This run uses the IHP SG13G2 PDK with a modified .lib file. The gates' delay, capacitance and power values were changed, so the results differ from those of the original IHP SG13G2. The other PDK files (.lef, .gds, wire RC) are unchanged.

<file path="src/rtl/reg_file_pkg.sv">
// reg_file_pkg
// Shared types and helpers for the register file slice.
//   rf_state_t : clear-engine state encoding
//   rf_addr_w  : address width for a given depth (clog2, minimum 1)
package reg_file_pkg;

  typedef enum logic {
    RF_IDLE  = 1'b0,
    RF_CLEAR = 1'b1
  } rf_state_t;

  function automatic int rf_addr_w(input int depth);
    return (depth > 1) ? $clog2(depth) : 1;
  endfunction

endpackage

</file>
<file path="src/rtl/reg_word.sv">
// reg_word
// One WIDTH-bit storage word of the register file.
//   clk   : rising-edge clock
//   rst_n : async active-low reset, clears q
//   ld    : load d into q at the edge
//   clr   : synchronous clear, wins over ld
//   d     : load data
//   q     : stored word
module reg_word #(
  parameter int WIDTH = 16
) (
  input  logic             clk,
  input  logic             rst_n,
  input  logic             ld,
  input  logic             clr,
  input  logic [WIDTH-1:0] d,
  output logic [WIDTH-1:0] q
);

  always_ff @(posedge clk or negedge rst_n) begin
    if (!rst_n) begin
      q <= '0;
    end else if (clr) begin
      q <= '0;
    end else if (ld) begin
      q <= d;
    end
  end

endmodule

</file>
<file path="src/rtl/reg_file.sv">
// reg_file
// WIDTH x DEPTH register file: one synchronous write port, two registered
// read ports, optional write-to-read bypass and a one-entry-per-cycle
// clear engine.
//   clk, rst_n       : clock, async active-low reset
//   we/waddr/wdata   : write port (ignored while busy)
//   raddr_a/rdata_a  : read port A, 1-cycle registered
//   raddr_b/rdata_b  : read port B, 1-cycle registered
//   clr_req          : start a clear sweep (sampled in IDLE only)
//   busy             : clear sweep in progress
//   wr_drop          : pulse, a write was discarded during the sweep
//
// state    | meaning
// RF_IDLE  | normal read/write, waiting for clr_req
// RF_CLEAR | zeroing mem[ptr] each edge, writes dropped, reads forced to 0
module reg_file
  import reg_file_pkg::*;
#(
  parameter  int WIDTH  = 16,
  parameter  int DEPTH  = 8,
  parameter  int BYPASS = 1,
  localparam int ADDR_W = rf_addr_w(DEPTH)
) (
  input  logic              clk,
  input  logic              rst_n,
  input  logic              we,
  input  logic [ADDR_W-1:0] waddr,
  input  logic [WIDTH-1:0]  wdata,
  input  logic [ADDR_W-1:0] raddr_a,
  output logic [WIDTH-1:0]  rdata_a,
  input  logic [ADDR_W-1:0] raddr_b,
  output logic [WIDTH-1:0]  rdata_b,
  input  logic              clr_req,
  output logic              busy,
  output logic              wr_drop
);

  localparam logic [ADDR_W-1:0] LAST = ADDR_W'(DEPTH - 1);

  rf_state_t         state;
  logic [ADDR_W-1:0] ptr;
  logic [WIDTH-1:0]  mem_q [DEPTH];

  logic wr_ok;
  logic byp_a;
  logic byp_b;

  assign wr_ok = we && (state == RF_IDLE);
  assign byp_a = (BYPASS != 0) && wr_ok && (waddr == raddr_a);
  assign byp_b = (BYPASS != 0) && wr_ok && (waddr == raddr_b);

  for (genvar g = 0; g < DEPTH; g++) begin : g_word
    logic ld;
    logic clr;
    assign ld  = wr_ok && (waddr == ADDR_W'(g));
    assign clr = (state == RF_CLEAR) && (ptr == ADDR_W'(g));

    reg_word #(.WIDTH(WIDTH)) u_word (
      .clk   (clk),
      .rst_n (rst_n),
      .ld    (ld),
      .clr   (clr),
      .d     (wdata),
      .q     (mem_q[g])
    );
  end

  always_ff @(posedge clk or negedge rst_n) begin
    if (!rst_n) begin
      state   <= RF_IDLE;
      ptr     <= '0;
      busy    <= 1'b0;
      wr_drop <= 1'b0;
      rdata_a <= '0;
      rdata_b <= '0;
    end else begin
      case (state)
        RF_IDLE: begin
          wr_drop <= 1'b0;
          rdata_a <= byp_a ? wdata : mem_q[raddr_a];
          rdata_b <= byp_b ? wdata : mem_q[raddr_b];
          if (clr_req) begin
            state <= RF_CLEAR;
            ptr   <= '0;
            busy  <= 1'b1;
          end
        end
        RF_CLEAR: begin
          wr_drop <= we;
          rdata_a <= '0;
          rdata_b <= '0;
          ptr     <= ptr + ADDR_W'(1);
          if (ptr == LAST) begin
            state <= RF_IDLE;
            busy  <= 1'b0;
          end
        end
        default: begin
          state <= RF_IDLE;
          busy  <= 1'b0;
        end
      endcase
    end
  end

endmodule

</file>
<file path="config.mk">
export PLATFORM = ihp-sg13g2
export DESIGN_NAME = reg_file
export DESIGN_NICKNAME = d
export VERILOG_FILES = /design/src/rtl/reg_file_pkg.sv /design/src/rtl/reg_word.sv /design/src/rtl/reg_file.sv
export SDC_FILE = /design/constraint.sdc
export NUM_CORES = 1
export LEC_CHECK = 0
export BUFFER_PORTS_ARGS = -buffer_cell sg13g2_buf_2
export CAP_MARGIN = 5
export CORE_UTILIZATION = 45
export CTS_CLUSTER_DIAMETER = 50
export DETAILED_ROUTE_END_ITERATION = 16
export LIB_FILES = /design/modified/sg13g2_stdcell_typ_1p20V_25C.lib
export SKIP_LAST_GASP = 1
export SYNTH_ARGS = -nofsm -noshare
export SYNTH_HDL_FRONTEND = slang
export SYNTH_HIERARCHICAL = 1
export SYNTH_SLANG_ARGS = --single-unit
</file>
<file path="constraint.sdc">
create_clock -name clk -period 1.4 [get_ports clk]
set_input_delay 0.28 -clock clk [delete_from_list [all_inputs] [get_ports clk]]
set_output_delay 0.28 -clock clk [all_outputs]
set_load 0.05 [all_outputs]
</file>
<file path="ihp-sg13g2_excerpts/config.mk">
# Some lines of ihp-sg13g2/config.mk
# The design's config.mk overrides what is set with ?=.
export DONT_USE_CELLS += \
sg13g2_lgcp_1 \
sg13g2_sighold \
sg13g2_slgcp_1 \
sg13g2_dfrbp_2
export MIN_ROUTING_LAYER    ?= Metal2
export MAX_ROUTING_LAYER    ?= Metal5
</file>
<file path="ihp-sg13g2_excerpts/tech.lef">
# Some lines of ihp-sg13g2/lef/sg13g2_tech.lef
LAYER Metal2
  TYPE ROUTING ;
  DIRECTION VERTICAL ;
  PITCH 0.48 ;
  WIDTH 0.20 ;
END Metal2
LAYER Metal3
  TYPE ROUTING ;
  DIRECTION HORIZONTAL ;
  PITCH 0.42 ;
  WIDTH 0.20 ;
END Metal3
LAYER Metal4
  TYPE ROUTING ;
  DIRECTION VERTICAL ;
  PITCH 0.48 ;
  WIDTH 0.20 ;
END Metal4
LAYER Metal5
  TYPE ROUTING ;
  DIRECTION HORIZONTAL ;
  PITCH 0.42 ;
  WIDTH 0.20 ;
END Metal5
# Some lines of ihp-sg13g2/lef/sg13g2_stdcell.lef
SITE CoreSite
  CLASS CORE ;
  SIZE 0.48 BY 3.78 ;
END CoreSite
</file>
<file path="ihp-sg13g2_excerpts/setRC.tcl">
# Some lines of ihp-sg13g2/setRC.tcl
# Resistance in kohm and capacitance in pF, per um of wire. Final timing uses extracted values instead.
set_layer_rc -layer Metal2 -resistance 2.53519E-03 -capacitance 1.69121E-04
set_layer_rc -layer Metal3 -resistance 1.54329E-03 -capacitance 1.82832E-04
set_layer_rc -layer Metal4 -resistance 6.31424E-04 -capacitance 1.66454E-04
set_layer_rc -layer Metal5 -resistance 6.84051E-04 -capacitance 8.57431E-05
set_wire_rc -signal -resistance 2.07259E-03 -capacitance 1.73072E-04
set_wire_rc -clock -resistance 2.48603E-03 -capacitance 1.44812E-04
</file>
<file path="ihp-sg13g2_excerpts/modified/cells.lib">
/* modified .lib (not the original values) */
/* Excerpt of the modified library that the flow read. It holds, for a selection of cell families,
   the type with the most total area after synthesis of the first run. It also covers part of the
   worst setup path after layout of the first run. Some of that path's arcs have their delay table,
   with only the index points near the path's slews and loads. The other tables are samples, cut to
   their first index points. Other cells, attributes and tables are omitted. */
/* /design/modified/sg13g2_stdcell_typ_1p20V_25C.lib (modified) */
library (sg13g2_stdcell_typ_1p20V_25C) {
  delay_model : table_lookup;
  capacitive_load_unit (1,pf);
  leakage_power_unit : "1pW";
  time_unit : "1ns";
  voltage_unit : "1V";
  input_threshold_pct_fall : 50;
  input_threshold_pct_rise : 50;
  nom_voltage : 1.2;
  output_threshold_pct_fall : 50;
  output_threshold_pct_rise : 50;
  slew_lower_threshold_pct_fall : 20;
  slew_lower_threshold_pct_rise : 20;
  slew_upper_threshold_pct_fall : 80;
  slew_upper_threshold_pct_rise : 80;
  power_lut_template (POWER_7x7ds1) {
    variable_1 : input_transition_time;
    variable_2 : total_output_net_capacitance;
  }
  lu_table_template (TIMING_DELAY_7x7ds1) {
    variable_1 : input_net_transition;
    variable_2 : total_output_net_capacitance;
  }
  power_lut_template (passive_POWER_7x1ds1) {
    variable_1 : input_transition_time;
  }
  cell (sg13g2_a21oi_2) {
    area : 14.5152;
    cell_leakage_power : 386.919;
    pin (Y) {
      direction : "output";
      function : "!((A1*A2)+B1)";
      timing () {
        related_pin : "A2";
        timing_sense : negative_unate;
        timing_type : combinational;
        cell_fall (TIMING_DELAY_7x7ds1) {
          index_1 ("0.0186, 0.0966");
          index_2 ("0.001, 0.0468");
          values ( \
            "0.0443904, 0.150338", \
            "0.0748835, 0.19109" \
          );
        }
      }
      internal_power () {
        related_pin : "B1";
        rise_power (POWER_7x7ds1) {
          index_1 ("0.0186, 0.0966");
          index_2 ("0.001, 0.0468, 0.078");
          values ( \
            "0.00440135, 0.00541391, 0.00533138", \
            "0.00438774, 0.00497594, 0.00492349" \
          );
        }
      }
    }
    pin (A1) {
      direction : "input";
      capacitance : 0.00598743;
    }
    pin (A2) {
      direction : "input";
      capacitance : 0.00626269;
    }
    pin (B1) {
      direction : "input";
      capacitance : 0.00580931;
    }
  }
  cell (sg13g2_and2_1) {
    area : 9.072;
    cell_leakage_power : 166.508;
    pin (X) {
      direction : "output";
      function : "(A*B)";
      timing () {
        related_pin : "A";
        timing_sense : positive_unate;
        timing_type : combinational;
        cell_rise (TIMING_DELAY_7x7ds1) {
          index_1 ("0.0186, 0.0966, 0.174");
          index_2 ("0.001, 0.0234");
          values ( \
            "0.0742532, 0.151292", \
            "0.110306, 0.188434", \
            "0.133964, 0.213018" \
          );
        }
      }
    }
    pin (A) {
      direction : "input";
      capacitance : 0.00175437;
    }
    pin (B) {
      direction : "input";
      capacitance : 0.00174992;
    }
  }
  cell (sg13g2_buf_4) {
    area : 14.5152;
    pin (X) {
      direction : "output";
      function : "A";
      timing () {
        related_pin : "A";
        timing_sense : positive_unate;
        timing_type : combinational;
        cell_rise (TIMING_DELAY_7x7ds1) {
          index_1 ("0.3294, 0.6408");
          index_2 ("0.001, 0.0936");
          values ( \
            "0.145092, 0.211105", \
            "0.19531, 0.268021" \
          );
        }
      }
    }
    pin (A) {
      direction : "input";
      capacitance : 0.003443;
    }
  }
  cell (sg13g2_buf_8) {
    area : 23.5872;
    cell_leakage_power : 976.693;
    pin (X) {
      direction : "output";
      function : "A";
    }
    pin (A) {
      direction : "input";
      capacitance : 0.00796618;
    }
  }
  cell (sg13g2_dfrbpq_1) {
    area : 48.9888;
    cell_leakage_power : 872.982;
    pin (Q) {
      direction : "output";
      function : "IQ";
      timing () {
        related_pin : "CLK";
        timing_sense : non_unate;
        timing_type : rising_edge;
        cell_fall (TIMING_DELAY_7x7ds1) {
          index_1 ("0.0186, 0.0966");
          index_2 ("0.0234, 0.039");
          values ( \
            "0.131744, 0.153551", \
            "0.155517, 0.17741" \
          );
        }
      }
    }
    pin (CLK) {
      direction : "input";
      capacitance : 0.00282507;
      internal_power () {
        rise_power (passive_POWER_7x1ds1) {
          index_1 ("0.0186, 0.0966");
          values ( \
            "0.00950025, 0.00916803" \
          );
        }
      }
    }
    pin (D) {
      direction : "input";
      capacitance : 0.00144801;
    }
    pin (RESET_B) {
      direction : "input";
      capacitance : 0.00518839;
    }
    ff (IQ,IQN) {
      clear : "RESET_B'";
      clocked_on : "CLK";
      next_state : "D";
    }
  }
  cell (sg13g2_inv_1) {
    area : 5.4432;
    cell_leakage_power : 58.593;
    pin (Y) {
      direction : "output";
      function : "!(A)";
      timing () {
        related_pin : "A";
        timing_sense : negative_unate;
        timing_type : combinational;
        cell_rise (TIMING_DELAY_7x7ds1) {
          index_1 ("0.0186, 0.0966");
          index_2 ("0.001, 0.0234");
          values ( \
            "0.0127501, 0.0526361", \
            "0.0246967, 0.078975" \
          );
        }
      }
    }
    pin (A) {
      direction : "input";
      capacitance : 0.00232263;
    }
  }
  cell (sg13g2_mux4_1) {
    area : 38.1024;
    cell_leakage_power : 404.528;
    pin (X) {
      direction : "output";
      function : "(A0*(!S0*!S1))+(A1*(S0*!S1))+(A2*(!S0*S1))+(A3*(S0*S1))";
      timing () {
        related_pin : "A0";
        timing_sense : positive_unate;
        timing_type : combinational;
        cell_rise (TIMING_DELAY_7x7ds1) {
          index_1 ("0.0186, 0.0966, 0.174");
          index_2 ("0.001, 0.0234, 0.039");
          values ( \
            "0.0824958, 0.130305, 0.157285", \
            "0.102268, 0.150158, 0.177148", \
            "0.118802, 0.167261, 0.194264" \
          );
        }
      }
      internal_power () {
        related_pin : "S1";
        rise_power (POWER_7x7ds1) {
          index_1 ("0.0186, 0.0966, 0.174");
          index_2 ("0.001, 0.0234");
          values ( \
            "0.00721338, 0.0075036", \
            "0.00749797, 0.0078495", \
            "0.00776177, 0.00802764" \
          );
        }
      }
    }
    pin (A0) {
      direction : "input";
      capacitance : 0.00239286;
    }
    pin (A1) {
      direction : "input";
      capacitance : 0.00237338;
    }
    pin (A2) {
      direction : "input";
      capacitance : 0.0023917;
    }
    pin (A3) {
      direction : "input";
      capacitance : 0.00244482;
    }
    pin (S0) {
      direction : "input";
      capacitance : 0.00709395;
    }
    pin (S1) {
      direction : "input";
      capacitance : 0.00431552;
    }
  }
  cell (sg13g2_nand2b_1) {
    area : 9.072;
    cell_leakage_power : 174.92;
    pin (Y) {
      direction : "output";
      function : "!(!A_N*B)";
      timing () {
        related_pin : "B";
        timing_sense : negative_unate;
        timing_type : combinational;
        cell_fall (TIMING_DELAY_7x7ds1) {
          index_1 ("0.0186, 0.0966");
          index_2 ("0.001, 0.0234");
          values ( \
            "0.0370983, 0.129856", \
            "0.0599457, 0.164607" \
          );
        }
      }
    }
    pin (A_N) {
      direction : "input";
      capacitance : 0.00179374;
    }
    pin (B) {
      direction : "input";
      capacitance : 0.0024203;
    }
  }
  cell (sg13g2_nor2_1) {
    area : 7.2576;
    pin (Y) {
      direction : "output";
      function : "!(A+B)";
      timing () {
        related_pin : "A";
        timing_sense : negative_unate;
        timing_type : combinational;
        cell_rise (TIMING_DELAY_7x7ds1) {
          index_1 ("0.0186, 0.0966, 0.174");
          index_2 ("0.039, 0.0648");
          values ( \
            "0.170752, 0.267071", \
            "0.191179, 0.287888", \
            "0.209577, 0.306349" \
          );
        }
      }
    }
    pin (A) {
      direction : "input";
      capacitance : 0.00264539;
    }
    pin (B) {
      direction : "input";
      capacitance : 0.00253958;
    }
  }
  cell (sg13g2_nor2b_1) {
    area : 9.072;
    cell_leakage_power : 164.125;
    pin (Y) {
      direction : "output";
      function : "!(A+!B_N)";
    }
    pin (A) {
      direction : "input";
      capacitance : 0.00254343;
    }
    pin (B_N) {
      direction : "input";
      capacitance : 0.00197136;
    }
  }
  cell (sg13g2_nor2b_2) {
    area : 12.7008;
    pin (Y) {
      direction : "output";
      function : "!(A+!B_N)";
      timing () {
        related_pin : "A";
        timing_sense : negative_unate;
        timing_type : combinational;
        cell_rise (TIMING_DELAY_7x7ds1) {
          index_1 ("0.0186, 0.0966, 0.174");
          index_2 ("0.001, 0.0468");
          values ( \
            "0.0199692, 0.108497", \
            "0.0333484, 0.131458", \
            "0.0401071, 0.153284" \
          );
        }
      }
    }
    pin (A) {
      direction : "input";
      capacitance : 0.00493434;
    }
    pin (B_N) {
      direction : "input";
      capacitance : 0.00233201;
    }
  }
  cell (sg13g2_o21ai_1) {
    area : 9.072;
    cell_leakage_power : 162.099;
    pin (Y) {
      direction : "output";
      function : "!((A1+A2)*B1)";
      timing () {
        related_pin : "A1";
        timing_sense : negative_unate;
        timing_type : combinational;
        cell_rise (TIMING_DELAY_7x7ds1) {
          index_1 ("0.0186, 0.0966, 0.174");
          index_2 ("0.001, 0.0234");
          values ( \
            "0.0447838, 0.14983", \
            "0.0638834, 0.171541", \
            "0.0763023, 0.190123" \
          );
        }
      }
    }
    pin (A1) {
      direction : "input";
      capacitance : 0.00232637;
    }
    pin (A2) {
      direction : "input";
      capacitance : 0.00230501;
    }
    pin (B1) {
      direction : "input";
      capacitance : 0.00221464;
    }
  }
  cell (sg13g2_xnor2_1) {
    area : 14.5152;
    cell_leakage_power : 297.994;
    pin (Y) {
      direction : "output";
      function : "!(A^B)";
      timing () {
        related_pin : "A";
        timing_sense : non_unate;
        timing_type : combinational;
        cell_rise (TIMING_DELAY_7x7ds1) {
          index_1 ("0.0186, 0.0966, 0.174");
          index_2 ("0.001, 0.0234, 0.039");
          values ( \
            "0.0533082, 0.182687, 0.27082", \
            "0.080299, 0.214211, 0.302701", \
            "0.0970663, 0.24144, 0.330694" \
          );
        }
      }
    }
    pin (A) {
      direction : "input";
      capacitance : 0.00444121;
    }
    pin (B) {
      direction : "input";
      capacitance : 0.00401976;
    }
  }
}
</file>
# results with the modified .lib
# Use of the excerpt's cells after synthesis of the first run
# synth_cells_by_type
cell_type	count	total_area_um2
dfrbpq_1	166	8132.1
mux4_1	64	2438.6
a21oi_2	113	1640.2
nand2b_1	134	1215.6
buf_8	42	990.7
o21ai_1	37	335.7
nor2b_1	32	290.3
buf_4	15	217.7
xnor2_1	7	101.6
nor2_1	12	87.1
nor2b_2	1	12.7
inv_1	2	10.9
and2_1	1	9.1
types not in the excerpt (10)	247	2121.0
all cells	873	17603.3

# Worst setup path after layout of the first run, arc by arc
# With extracted wires. A load is pins plus wire; the timer also models wire resistance, so a delay can differ from the table's value at that load.
# layout_path_start
kind	register -> register
launch_clk_at_ns	0.2698
# layout_path_arcs
cell_type	arc	edges	wire_delay_in_ns	input_slew_ns	fanout	load_cap_pF	arc_delay_ns	out_arrival_ns
dfrbpq_1	CLK->Q	rise->fall	0.0000	0.0206	6	0.0235	0.1323	0.4021
nor2b_2	A->Y	fall->rise	0.0003	0.0492	4	0.0255	0.0743	0.4767
nand2b_1	B->Y	rise->fall	0.0006	0.0794	4	0.0138	0.1133	0.5906
nor2_1	A->Y	fall->rise	0.0001	0.0929	8	0.0612	0.2727	0.8633
buf_4	A->X	rise->rise	0.0005	0.3301	6	0.0277	0.1641	1.0280
nand2b_1	A_N->Y	rise->rise	0.0003	0.0433	1	0.0083	0.0824	1.1107
a21oi_2	A2->Y	rise->fall	0.0001	0.0469	1	0.0045	0.0639	1.1746
# layout_path_end
arrival_time_ns	1.1747
required_time_ns	1.5819
slack_ns	0.4072

# results with the modified .lib
==> summary.md, run 1 <==
| Metric | Value |
|---|---|
| Largest net degree at the start of global routing | `17` |
| Rel. slew slack | `81.9%` |
| Reg2reg start | `state` |
| All-Layer GR Usage | `9.13%` |
| Maximum clock path buffer count | `3` |
| Metal3 WL post-DR | `between 15000 and 20000 um` |
| Most frequent cells in the layout | `dfrbpq_1, nand2b_1, buf_1` |
| Total congestion overflow | `0` |
| Chip Height | `233 um` |
| Setup TNS | `0 ns` |
| Worst hold path depth | `2` |
| First-pass GRT wire length | `56200 um` |
| Peak VDD IR | `roughly 0.014 V` |
| Skew-Pair Late Insertion Delay | `0.27 ns` |
| PwrDens | `805 nW/um2` |
| Worst hold start | `we` |
| CTS root buf | `buf_8` |
| Area post-placement | `18000 um2` |
| Register Area | `8130 um2` |
| Vias per cell | `6.76` |
| Vias | `just over 7000` |
| Syn nets | `902` |
| Clock Sinks | `between 150 and 200` |
| CP top delay family | `simple AND/OR/NAND/NOR gates` |
| Via count of the first global-routing pass | `7542` |
| Initial core utilization | `46.3%` |
| Inserted Diodes | `0` |
| Post-CTS Setup Inserts | `0` |
| Crit path cell chain | `nor2b_2 -> nand2b_1 -> nor2_1 -> buf_4 -> nand2b_1 -> a21oi_2` |
| DRC Markers | `0` |
| Iter 0 DRT Violations | `around 430` |
| Fin Clk Skew | `0.00484 ns` |
| Synth warn | `11` |
| Final instance area | `about 20000 um2` |
| RD Place Congestion | `0.458` |
| Row count | `51` |
| R2R Setup Slk | `0.41 ns` |
| DIE AREA | `54200 um2` |
| Leakage power | `1840 nW` |
| Port bufs | `62` |
| Post-DP HPWL | `28100 um` |
| Data arrival, critical path | `1.17 ns` |
| I/O pins | `63` |
| Max-fanout violation count | `1` |
| Run status | `finished, violations left` |
| Mapped cell area | `17600 um2` |
| Worst Path Required | `1.58 ns` |
| Cell mode on critical path | `nand2b_1` |
| Unrepaired setup endpoints after global routing | `no` |
| Worst-path fanout max | `8` |
| Core area | `38000 um2` |
| Max-slew violations | `0` |
| Seq/Total Area, Yosys | `46.2%` |
| Drt pass-1 iters | `4` |
| Final wirelength | `36900 um` |
| CP max stage delay | `between 0.2 and 0.3 ns` |
| Startpoint types | `flip-flop` |
| Metal2 WL | `18400 um` |
| Num CTS Buffers | `a little under 50` |
| Reg2reg end | `g_word[4].u_word/q[2]` |
| CTS tree | `done` |
| H-tree Lvls | `5` |
| Violated checks | `max-fanout violations` |
| Syn Inst Count | `roughly 870` |
| Antenna-violating nets left | `0` |
| Nets | `1093` |
| Fillcell total | `2070` |
| Crit Path Category | `flip-flop to flip-flop` |
| Area delta synth->final | `11.1%` |
| Tap cells | `0` |
| Slowest CP cell | `nor2_1` |
| Final hold vios | `0` |
| CP endpoint kind | `flip-flop` |
| Mean post-synth cell area | `20.2 um2` |
| Area used by multi-input combinational logic | `7980 um2` |
| Initial antenna violation count | `0` |
| Commonest non-fill, non-tap cell in the layout | `dfrbpq_1` |
| R2R depth | `6` |
| Share of layout cells above drive strength 1 | `25.6%` |
| Min-delay worst type | `input port to flip-flop` |
| Worst-margin pin slew | `around 0.45 ns` |
| Post-CTS resize count | `0` |
| Final Cycle Share | `a little under three quarters` |
| Crit path buf inv count | `1` |
| Die outline width | `233 um` |
| # setup viols final | `0` |
| Min cycle time layout | `0.993 ns` |
| Synth unique cells | `23` |
| Max cap viols | `0` |
| Metal4 WL | `983 um` |
| Routed len/inst | `34.6 um` |
| Hold-fix buffers at CTS | `0` |
| WHS Endpoint | `wr_drop` |
| #FFs+latches synth | `166` |
| Fmax | `1.01 GHz` |
| CTS clk-pin slew, worst paths | `0.02 ns` |
-- synth_stat cells, drive strengths merged --
cell	count	area (um2)
nor2	12	87.1
xnor2	7	102
nor3	4	36.3
nand2b	134	1220
buf	81	1480
a21oi	193	2370
xor2	1	14.5
mux4	64	2440
nand4	2	21.8
o21ai	37	336
nor2b	33	303
and2	1	9.07
dfrbpq	166	8130
nand3	3	27.2
nand2	133	1020
inv	2	10.9
-- state kept, by name, summed over array words and instances (netlist names) --
name / cells
busy: 1
g_word.u_word/q: 128
ptr: 3
rdata_a: 16
rdata_b: 16
state: 1
wr_drop: 1
-- area by class of cell --
class                           count  share of cell area, %
Inverter                            2                 0.0557
Sequential cell                   166                   41.6
Multi-Input combinational cell    624                   40.8
Timing Repair Buffer              221                   9.61
Clock buffer                       55                   7.97
-- cells by family (layout without fill, tap and decap cells) --
kind of cell / after synthesis / in the layout / synth area share [%]
flops: 166 / 166 / 46.2
buf+inv: 83 / 278 / 8.47
xor+xnor: 8 / 8 / 0.660
mux: 64 / 64 / 13.9
simple gates: 322 / 322 / 15.5
compound gates: 230 / 230 / 15.3
-- power breakdown --
part | internal, mW | total (mW) | switching [mW]
clock | 3.36 | 4.92 | 1.56
sequential | 6.85 | 7.37 | 0.525
combinational | 1.70 | 3.47 | 1.76
total | 11.9 | 15.8 | 3.85
-- worst max-delay path by stage --
stage / slack (ns) / start / depth (start not counted) / end
after CTS: 0.41 / state / 6 / g_word[4].u_word/q[2]
after global placement: 0.19 / we / 7 / g_word[4].u_word/q[2]
after detailed placement: 0.19 / we / 7 / g_word[4].u_word/q[2]
after floorplan: 0.46 / we / 6 / g_word[0].u_word/q[10]
after global routing: 0.30 / state / 6 / g_word[4].u_word/q[11]
final: 0.41 / state / 6 / g_word[4].u_word/q[2]
-- stage by stage --
step | std cells | hold slack, ns | power [mW] | setup WS (ns) | utilization [%]
after floorplan | 873 | 0.194 | 9.46 | 0.459 | -
after global placement | 1013 | 0.169 | 10.8 | 0.191 | 47.3
after detailed placement | 1013 | 0.176 | 10.8 | 0.186 | 47.3
after CTS | 1068 | 0.130 | 15.8 | 0.408 | 51.4
after global routing | 1068 | 0.122 | 16.3 | 0.298 | 51.4
final | 1068 | 0.147 | 15.8 | 0.407 | 51.4
-- layer usage --
layer	vias up	global-route usage (%)	share of wire, %
Metal1	3628	-	-
Metal4	0	0.0803	2.7
Metal2	3437	21.6	50
Metal3	156	15.4	48
Metal5	-	0	0
Power figures use the tool's default switching activity.
==> run 2: changes to the inputs <==
Settings changed: PLACE_DENSITY set to 0.66.
Clock period 1.4 ns to 0.86 ns, I/O delays scaled along.
# results with the modified .lib
==> run 2 against run 1 <==
Against the previous run: the flow still finishes with violations (max-fanout violations); core utilization grew 3.5 points; routed wire length up 4.1%; via count increased by 1.4%; first-iteration DRC count increased by 13%; count of clock-buffer cells in the layout unchanged; clock skew up 0.0013 ns; total power grew 67%; sequential share of layout area is 2.6 points lower; final area is 6.8% higher; largest cell class unchanged.
==> summary.md, run 2 (same netlist as run 1, synthesis figures left out) <==
| Metric | Value |
|---|---|
| Run status | `finished, violations left` |
| Violated checks | `max-fanout violations` |
| Final wirelength | `38400 um (+4.1%)` |
| CTS clk-pin slew, worst paths | `0.02 ns (about the same)` |
| Share of layout cells above drive strength 1 | `33.4% (+7.8 points)` |
| Leakage power | `1780 nW (-3.5%)` |
| Port bufs | `62 (unchanged)` |
| Total congestion overflow | `0 (unchanged)` |
| DRC Markers | `0 (unchanged)` |
| Max-fanout violation count | `1 (unchanged)` |
| Startpoint types | `flip-flop` |
| Drt pass-1 iters | `5 (+1)` |
| Initial core utilization | `46.3% (unchanged)` |
| Placed cells | `1045 (+3.2%)` |
| Min cycle time layout | `0.819 ns (-0.173 ns)` |
| Vias per cell | `6.66 (-1.5%)` |
| H-tree Lvls | `5 (unchanged)` |
| Commonest non-fill, non-tap cell in the layout | `dfrbpq_1` |
| Final instance area | `20900 um2 (+6.8%)` |
| Antenna-violating nets left | `0 (unchanged)` |
| Max reg flops | `128 (unchanged)` |
| I/O pins | `63 (unchanged)` |
| Metal3 WL post-DR | `17500 um (-0.53%)` |
| CTS tree | `done` |
| CP endpoint kind | `flip-flop` |
| Skew-Pair Late Insertion Delay | `0.27 ns (about the same)` |
| All-Layer GR Usage | `9.50% (+0.36 points)` |
| Min-delay worst type | `input port to flip-flop` |
| Vias | `7324 (+1.4%)` |
| Die outline width | `233 um (unchanged)` |
| Chip Height | `233 um (unchanged)` |
| Area post-placement | `19300 um2 (+7.3%)` |
| RD Place Congestion | `0.468 (+2.1%)` |
| Unrepaired setup endpoints after global routing | `yes` |
| Hold WS | `0.0378 ns (-0.109 ns)` |
| Iter 0 DRT Violations | `480 (+13%)` |
| R2R depth | `7 (+1)` |
| CP max stage delay | `0.13 ns (-0.14 ns)` |
| Worst-path fanout max | `6 (-2)` |
| Tap cells | `0 (unchanged)` |
| Most frequent cells in the layout | `dfrbpq_1, nand2b_1, nand2_1` |
| Num CTS Buffers | `49 (unchanged)` |
| Largest registers | `g_word.u_word/q: 128 flops, rdata_a: 16 flops, rdata_b: 16 flops` |
| Reg with most FFs | `g_word.u_word/q` |
| # setup viols final | `0 (unchanged)` |
| Final hold vios | `0 (unchanged)` |
| Final Cycle Share | `95.3% (+24 points)` |
| Maximum clock path buffer count | `3 (unchanged)` |
| Fmax | `1.22 GHz (+21%)` |
| Crit path cell chain | `nor2b_2 -> nand2_1 -> nor2_1 -> buf_2 -> buf_1 -> nand2b_1 -> a21oi_2` |
| Inserted Diodes | `0 (unchanged)` |
| Core area | `38000 um2 (unchanged)` |
| Rel. slew slack | `89.0% (+7.1 points)` |
| Worst-margin pin slew | `0.277 ns (-0.178 ns)` |
| Initial antenna violation count | `0 (unchanged)` |
| Worst slack, placed | `-0.123 ns (-0.308 ns)` |
| Metal2 WL | `20000 um (+8.7%)` |
| Hold-fix buffers at CTS | `0 (unchanged)` |
| First-pass GRT wire length | `58200 um (+3.5%)` |
| Row count | `51 (unchanged)` |
| Worst Path Required | `1.06 ns (-0.52 ns)` |
| Largest net degree at the start of global routing | `17 (unchanged)` |
| DIE AREA | `54200 um2 (unchanged)` |
| Peak VDD IR | `0.0198 V (+39%)` |
| Routed len/inst | `34.9 um (+1.0%)` |
| Data arrival, critical path | `1.02 ns (-0.15 ns)` |
| Max-slew violations | `0 (unchanged)` |
| Non-filler cells, final | `1100 (+3.0%)` |
| CTS root buf | `buf_8` |
| Post-CTS Setup Inserts | `0 (unchanged)` |
| Worst hold path depth | `2 (unchanged)` |
| Area delta synth->final | `18.6%` |
| Max cap viols | `0 (unchanged)` |
| PwrDens | `1260 nW/um2 (+56%)` |
| Crit Path Category | `flip-flop to flip-flop` |
| Nets | `1125 (+2.9%)` |
| Via count of the first global-routing pass | `7643 (+1.3%)` |
| Fin Clk Skew | `0.00614 ns (+0.00130 ns)` |
| Slowest CP cell | `dfrbpq_1` |
| Metal4 WL | `971 um (-1.2%)` |
| Clock Sinks | `166 (unchanged)` |
| Post-DP HPWL | `29300 um (+4.2%)` |
| Final worst slack | `0.0406 ns (-0.367 ns)` |
==> run 2: cell count changes in the layout (fill, tap and decap cells not counted), sizes merged <==
cell  change
buf      +32
==> run 2: final cells by class <==
cell class                 count  area, um2
clock buffer                  55       1560
fill                        1972      17100
inverter                       2       10.9
multi-input combinational    624       7990
sequential                   166       8130
timing repair buffer         253       3190
==> run 2: metrics by stage <==
step | utilization [%] | power [mW] | TNS, ns
after CTS | 54.9 | 26.3 | 0
after global placement | 50.8 | 18.1 | -4.27
after floorplan | - | 15.4 | 0
after detailed placement | 50.8 | 18.2 | -4.87
final | 54.9 | 26.3 | 0
after global routing | 54.9 | 27.3 | -0.00116
==> run 2: worst max-delay path, delay by kind of cell (launching register included) <==
| family | cells | cell delay [ns] |
|---|---|---|
| buf+inv | 2 | 0.17 |
| simple gates | 4 | 0.37 |
| compound gates | 1 | 0.06 |
| flops | 1 | 0.13 |
==> run 2: layer usage <==
metal	global-route usage [%]	part of all wire [%]	up-vias
Metal2	23.1	52	3468
Metal5	0	0.036	-
Metal1	-	-	3695
Metal3	15.5	45	159
Metal4	0.0964	2.5	2
==> run 2: report_power, final <==
group	internal [mW]	total, mW	switching [mW]
sequential	11.2	12.0	0.836
clock	5.46	8.05	2.58
combinational	3.21	6.26	3.05
==> run 2: worst paths after layout <==
path / from / to / slack [ns]
worst max register to register: state / g_word[6].u_word/q[6] / 0.04
worst min-delay path: we / wr_drop / 0.04
min in group asynchronous: rst_n / g_word[2].u_word/q[7] / 0.07
max in group asynchronous: rst_n / g_word[7].u_word/q[13] / 0.47
worst max-delay path: state / g_word[6].u_word/q[6] / 0.04
worst min register to register: busy / busy / 0.18
==> run 2: repair_timing <==
action,CTS,global route
endpoints found under the setup margin,3,5
gates cloned,0,0
resized for setup,1,1
==> run 3: changes to the inputs <==
Settings changed: CORE_MARGIN set to 20.
# results with the modified .lib
==> run 3 against run 2 <==
Against the previous run: the run still ends with max-fanout violations unresolved; clock skew up 0.00064 ns; final area barely moved; hold slack hardly changed.
==> summary.md, run 3 (same netlist as run 1, synthesis figures left out) <==
| Metric | Value |
|---|---|
| Post-DP HPWL | `29600 um (+1.2%)` |
| Tap cells | `0 (unchanged)` |
| H-tree Lvls | `5 (unchanged)` |
| Row count | `51 (unchanged)` |
| Placed cells | `1045 (unchanged)` |
| Post-CTS Setup Inserts | `0 (unchanged)` |
| Peak VDD IR | `0.0236 V (+19%)` |
| Max cap viols | `0 (unchanged)` |
| Core area | `38000 um2 (unchanged)` |
| Initial antenna violation count | `0 (unchanged)` |
| RD Place Congestion | `0.500 (+6.9%)` |
| Num CTS Buffers | `49 (unchanged)` |
| Area delta synth->final | `18.7% (about the same)` |
| All-Layer GR Usage | `9.02% (-0.48 points)` |
| Fin Clk Skew | `0.00678 ns (+0.000639 ns)` |
| # setup viols final | `0 (unchanged)` |
| Nets | `1125 (unchanged)` |
| Reg with most FFs | `g_word.u_word/q` |
| Max-slew violations | `0 (unchanged)` |
| Startpoint types | `flip-flop` |
| Vias per cell | `6.59 (-1.0%)` |
| Non-filler cells, final | `1100 (unchanged)` |
| Min cycle time layout | `0.826 ns (+0.00661 ns)` |
| Rel. slew slack | `91.1% (+2.1 points)` |
| Run status | `finished, violations left` |
| Final hold vios | `0 (unchanged)` |
| Maximum clock path buffer count | `3 (unchanged)` |
| Worst-margin pin slew | `0.223 ns (-0.0535 ns)` |
| Tot Pwr | `26.1 mW (-0.87%)` |
| Data arrival, critical path | `1.02 ns (about the same)` |
| Initial core utilization | `46.3% (unchanged)` |
| Metal4 WL | `789 um (-19%)` |
| CTS clk-pin slew, worst paths | `0.02 ns (about the same)` |
| Drt pass-1 iters | `4 (-1)` |
| Skew-Pair Late Insertion Delay | `0.27 ns (about the same)` |
| Via count of the first global-routing pass | `7711 (+0.89%)` |
| Largest net degree at the start of global routing | `17 (unchanged)` |
| Die outline width | `238 um (+2.1%)` |
| Post-CTS resize count | `0 (-1)` |
| Core Util, Final | `54.9% (about the same)` |
| Metal2 WL | `19900 um (-0.25%)` |
| CP max stage delay | `0.13 ns (about the same)` |
| Setup TNS | `0 ns (unchanged)` |
| Chip Height | `238 um (+2.1%)` |
| Unrepaired setup endpoints after global routing | `yes` |
| Max-fanout violation count | `1 (unchanged)` |
| Share of layout cells above drive strength 1 | `33.5% (+0.18 points)` |
| Port bufs | `62 (unchanged)` |
| Antenna-violating nets left | `0 (unchanged)` |
| Hold-fix buffers at CTS | `0 (unchanged)` |
| Final Cycle Share | `96.0% (+0.77 points)` |
| Total congestion overflow | `0 (unchanged)` |
| Hold WS | `0.0382 ns (+0.000358 ns)` |
| Commonest non-fill, non-tap cell in the layout | `dfrbpq_1` |
| Leakage power | `1780 nW (about the same)` |
| Routed len/inst | `35.1 um (+0.56%)` |
| Vias | `7249 (-1.0%)` |
| CTS root buf | `buf_8` |
| Worst Path Required | `1.06 ns (about the same)` |
| Final wirelength | `38600 um (+0.56%)` |
| First-pass GRT wire length | `58100 um (about the same)` |
| Largest registers | `g_word.u_word/q: 128 flops, rdata_a: 16 flops, rdata_b: 16 flops` |
| Clock Sinks | `166 (unchanged)` |
| Fillcell total | `2001 (+1.5%)` |
| Inserted Diodes | `0 (unchanged)` |
| CTS tree | `done` |
| CP endpoint kind | `flip-flop` |
| Min-delay worst type | `input port to flip-flop` |
| Fmax | `1.21 GHz (-0.80%)` |
| DRC Markers | `0 (unchanged)` |
| Crit Path Category | `flip-flop to flip-flop` |
| Worst-path fanout max | `7 (+1)` |
| Violated checks | `max-fanout violations` |
| Most frequent cells in the layout | `dfrbpq_1, nand2b_1, nand2_1` |
| Crit path cell chain | `nor2b_2 -> nand2b_1 -> nor3_1 -> buf_8 -> buf_2 -> nand2b_1 -> a21oi_2` |
| Iter 0 DRT Violations | `386 (-20%)` |
| I/O pins | `63 (unchanged)` |
| Cell mode on critical path | `nand2b_1` |
| Metal3 WL post-DR | `17900 um (+2.2%)` |
| PwrDens | `1250 nW/um2 (-0.92%)` |
| Max reg flops | `128 (unchanged)` |
| Slowest CP cell | `dfrbpq_1` |
| DIE AREA | `56500 um2 (+4.3%)` |
## run 3: final timing paths
| path | from | to | slack, ns | cells past startpoint |
|---|---|---|---|---|
| setup / recovery | state | g_word[0].u_word/q[7] | 0.03 | 7 |
| hold / removal | we | wr_drop | 0.04 | 2 |
| setup reg to reg | state | g_word[0].u_word/q[7] | 0.03 | 7 |
| hold reg to reg | busy | busy | 0.18 | 2 |
| max in group asynchronous | rst_n | g_word[2].u_word/q[11] | 0.50 | 3 |
| min in group asynchronous | rst_n | rdata_b[4] | 0.07 | 1 |
## run 3: worst max-delay path, delay by kind of cell (launching register included)
family                 cells  cell delay, ns
DFF                        1            0.13
AOI/OAI and AO/OA          1            0.06
buffers and inverters      2            0.18
and+or+nand+nor            4            0.37
## run 3: routing by layer
| layer | global-route usage [%] | share of wire [%] | up-vias |
|---|---|---|---|
| Metal5 | 0 | 0.18 | - |
| Metal4 | 0.313 | 2.0 | 7 |
| Metal3 | 15.0 | 46 | 116 |
| Metal2 | 21.4 | 52 | 3439 |
| Metal1 | - | - | 3687 |
## run 3: cell type report
type	count	area [um2]	area share (%)
clock buffer	55	1560	7.46
inverter	2	10.9	0.0521
multi-input combinational	624	7980	38.2
sequential	166	8130	38.9
timing repair buffer	253	3210	15.4
## run 3: report_power, final
part / internal (mW) / switching (mW)
combinational: 3.07 / 3.01
clock: 5.46 / 2.54
sequential: 11.1 / 0.826
total: 19.7 / 6.37
## run 3: stage by stage
step | setup WS, ns | instance area [um2]
global route | -0.0294 | 20900
finish | 0.0340 | 20900
global placement | -0.114 | 19300
detailed placement | -0.0918 | 19300
CTS | 0.0370 | 20900
floorplan | 0.0274 | 17600
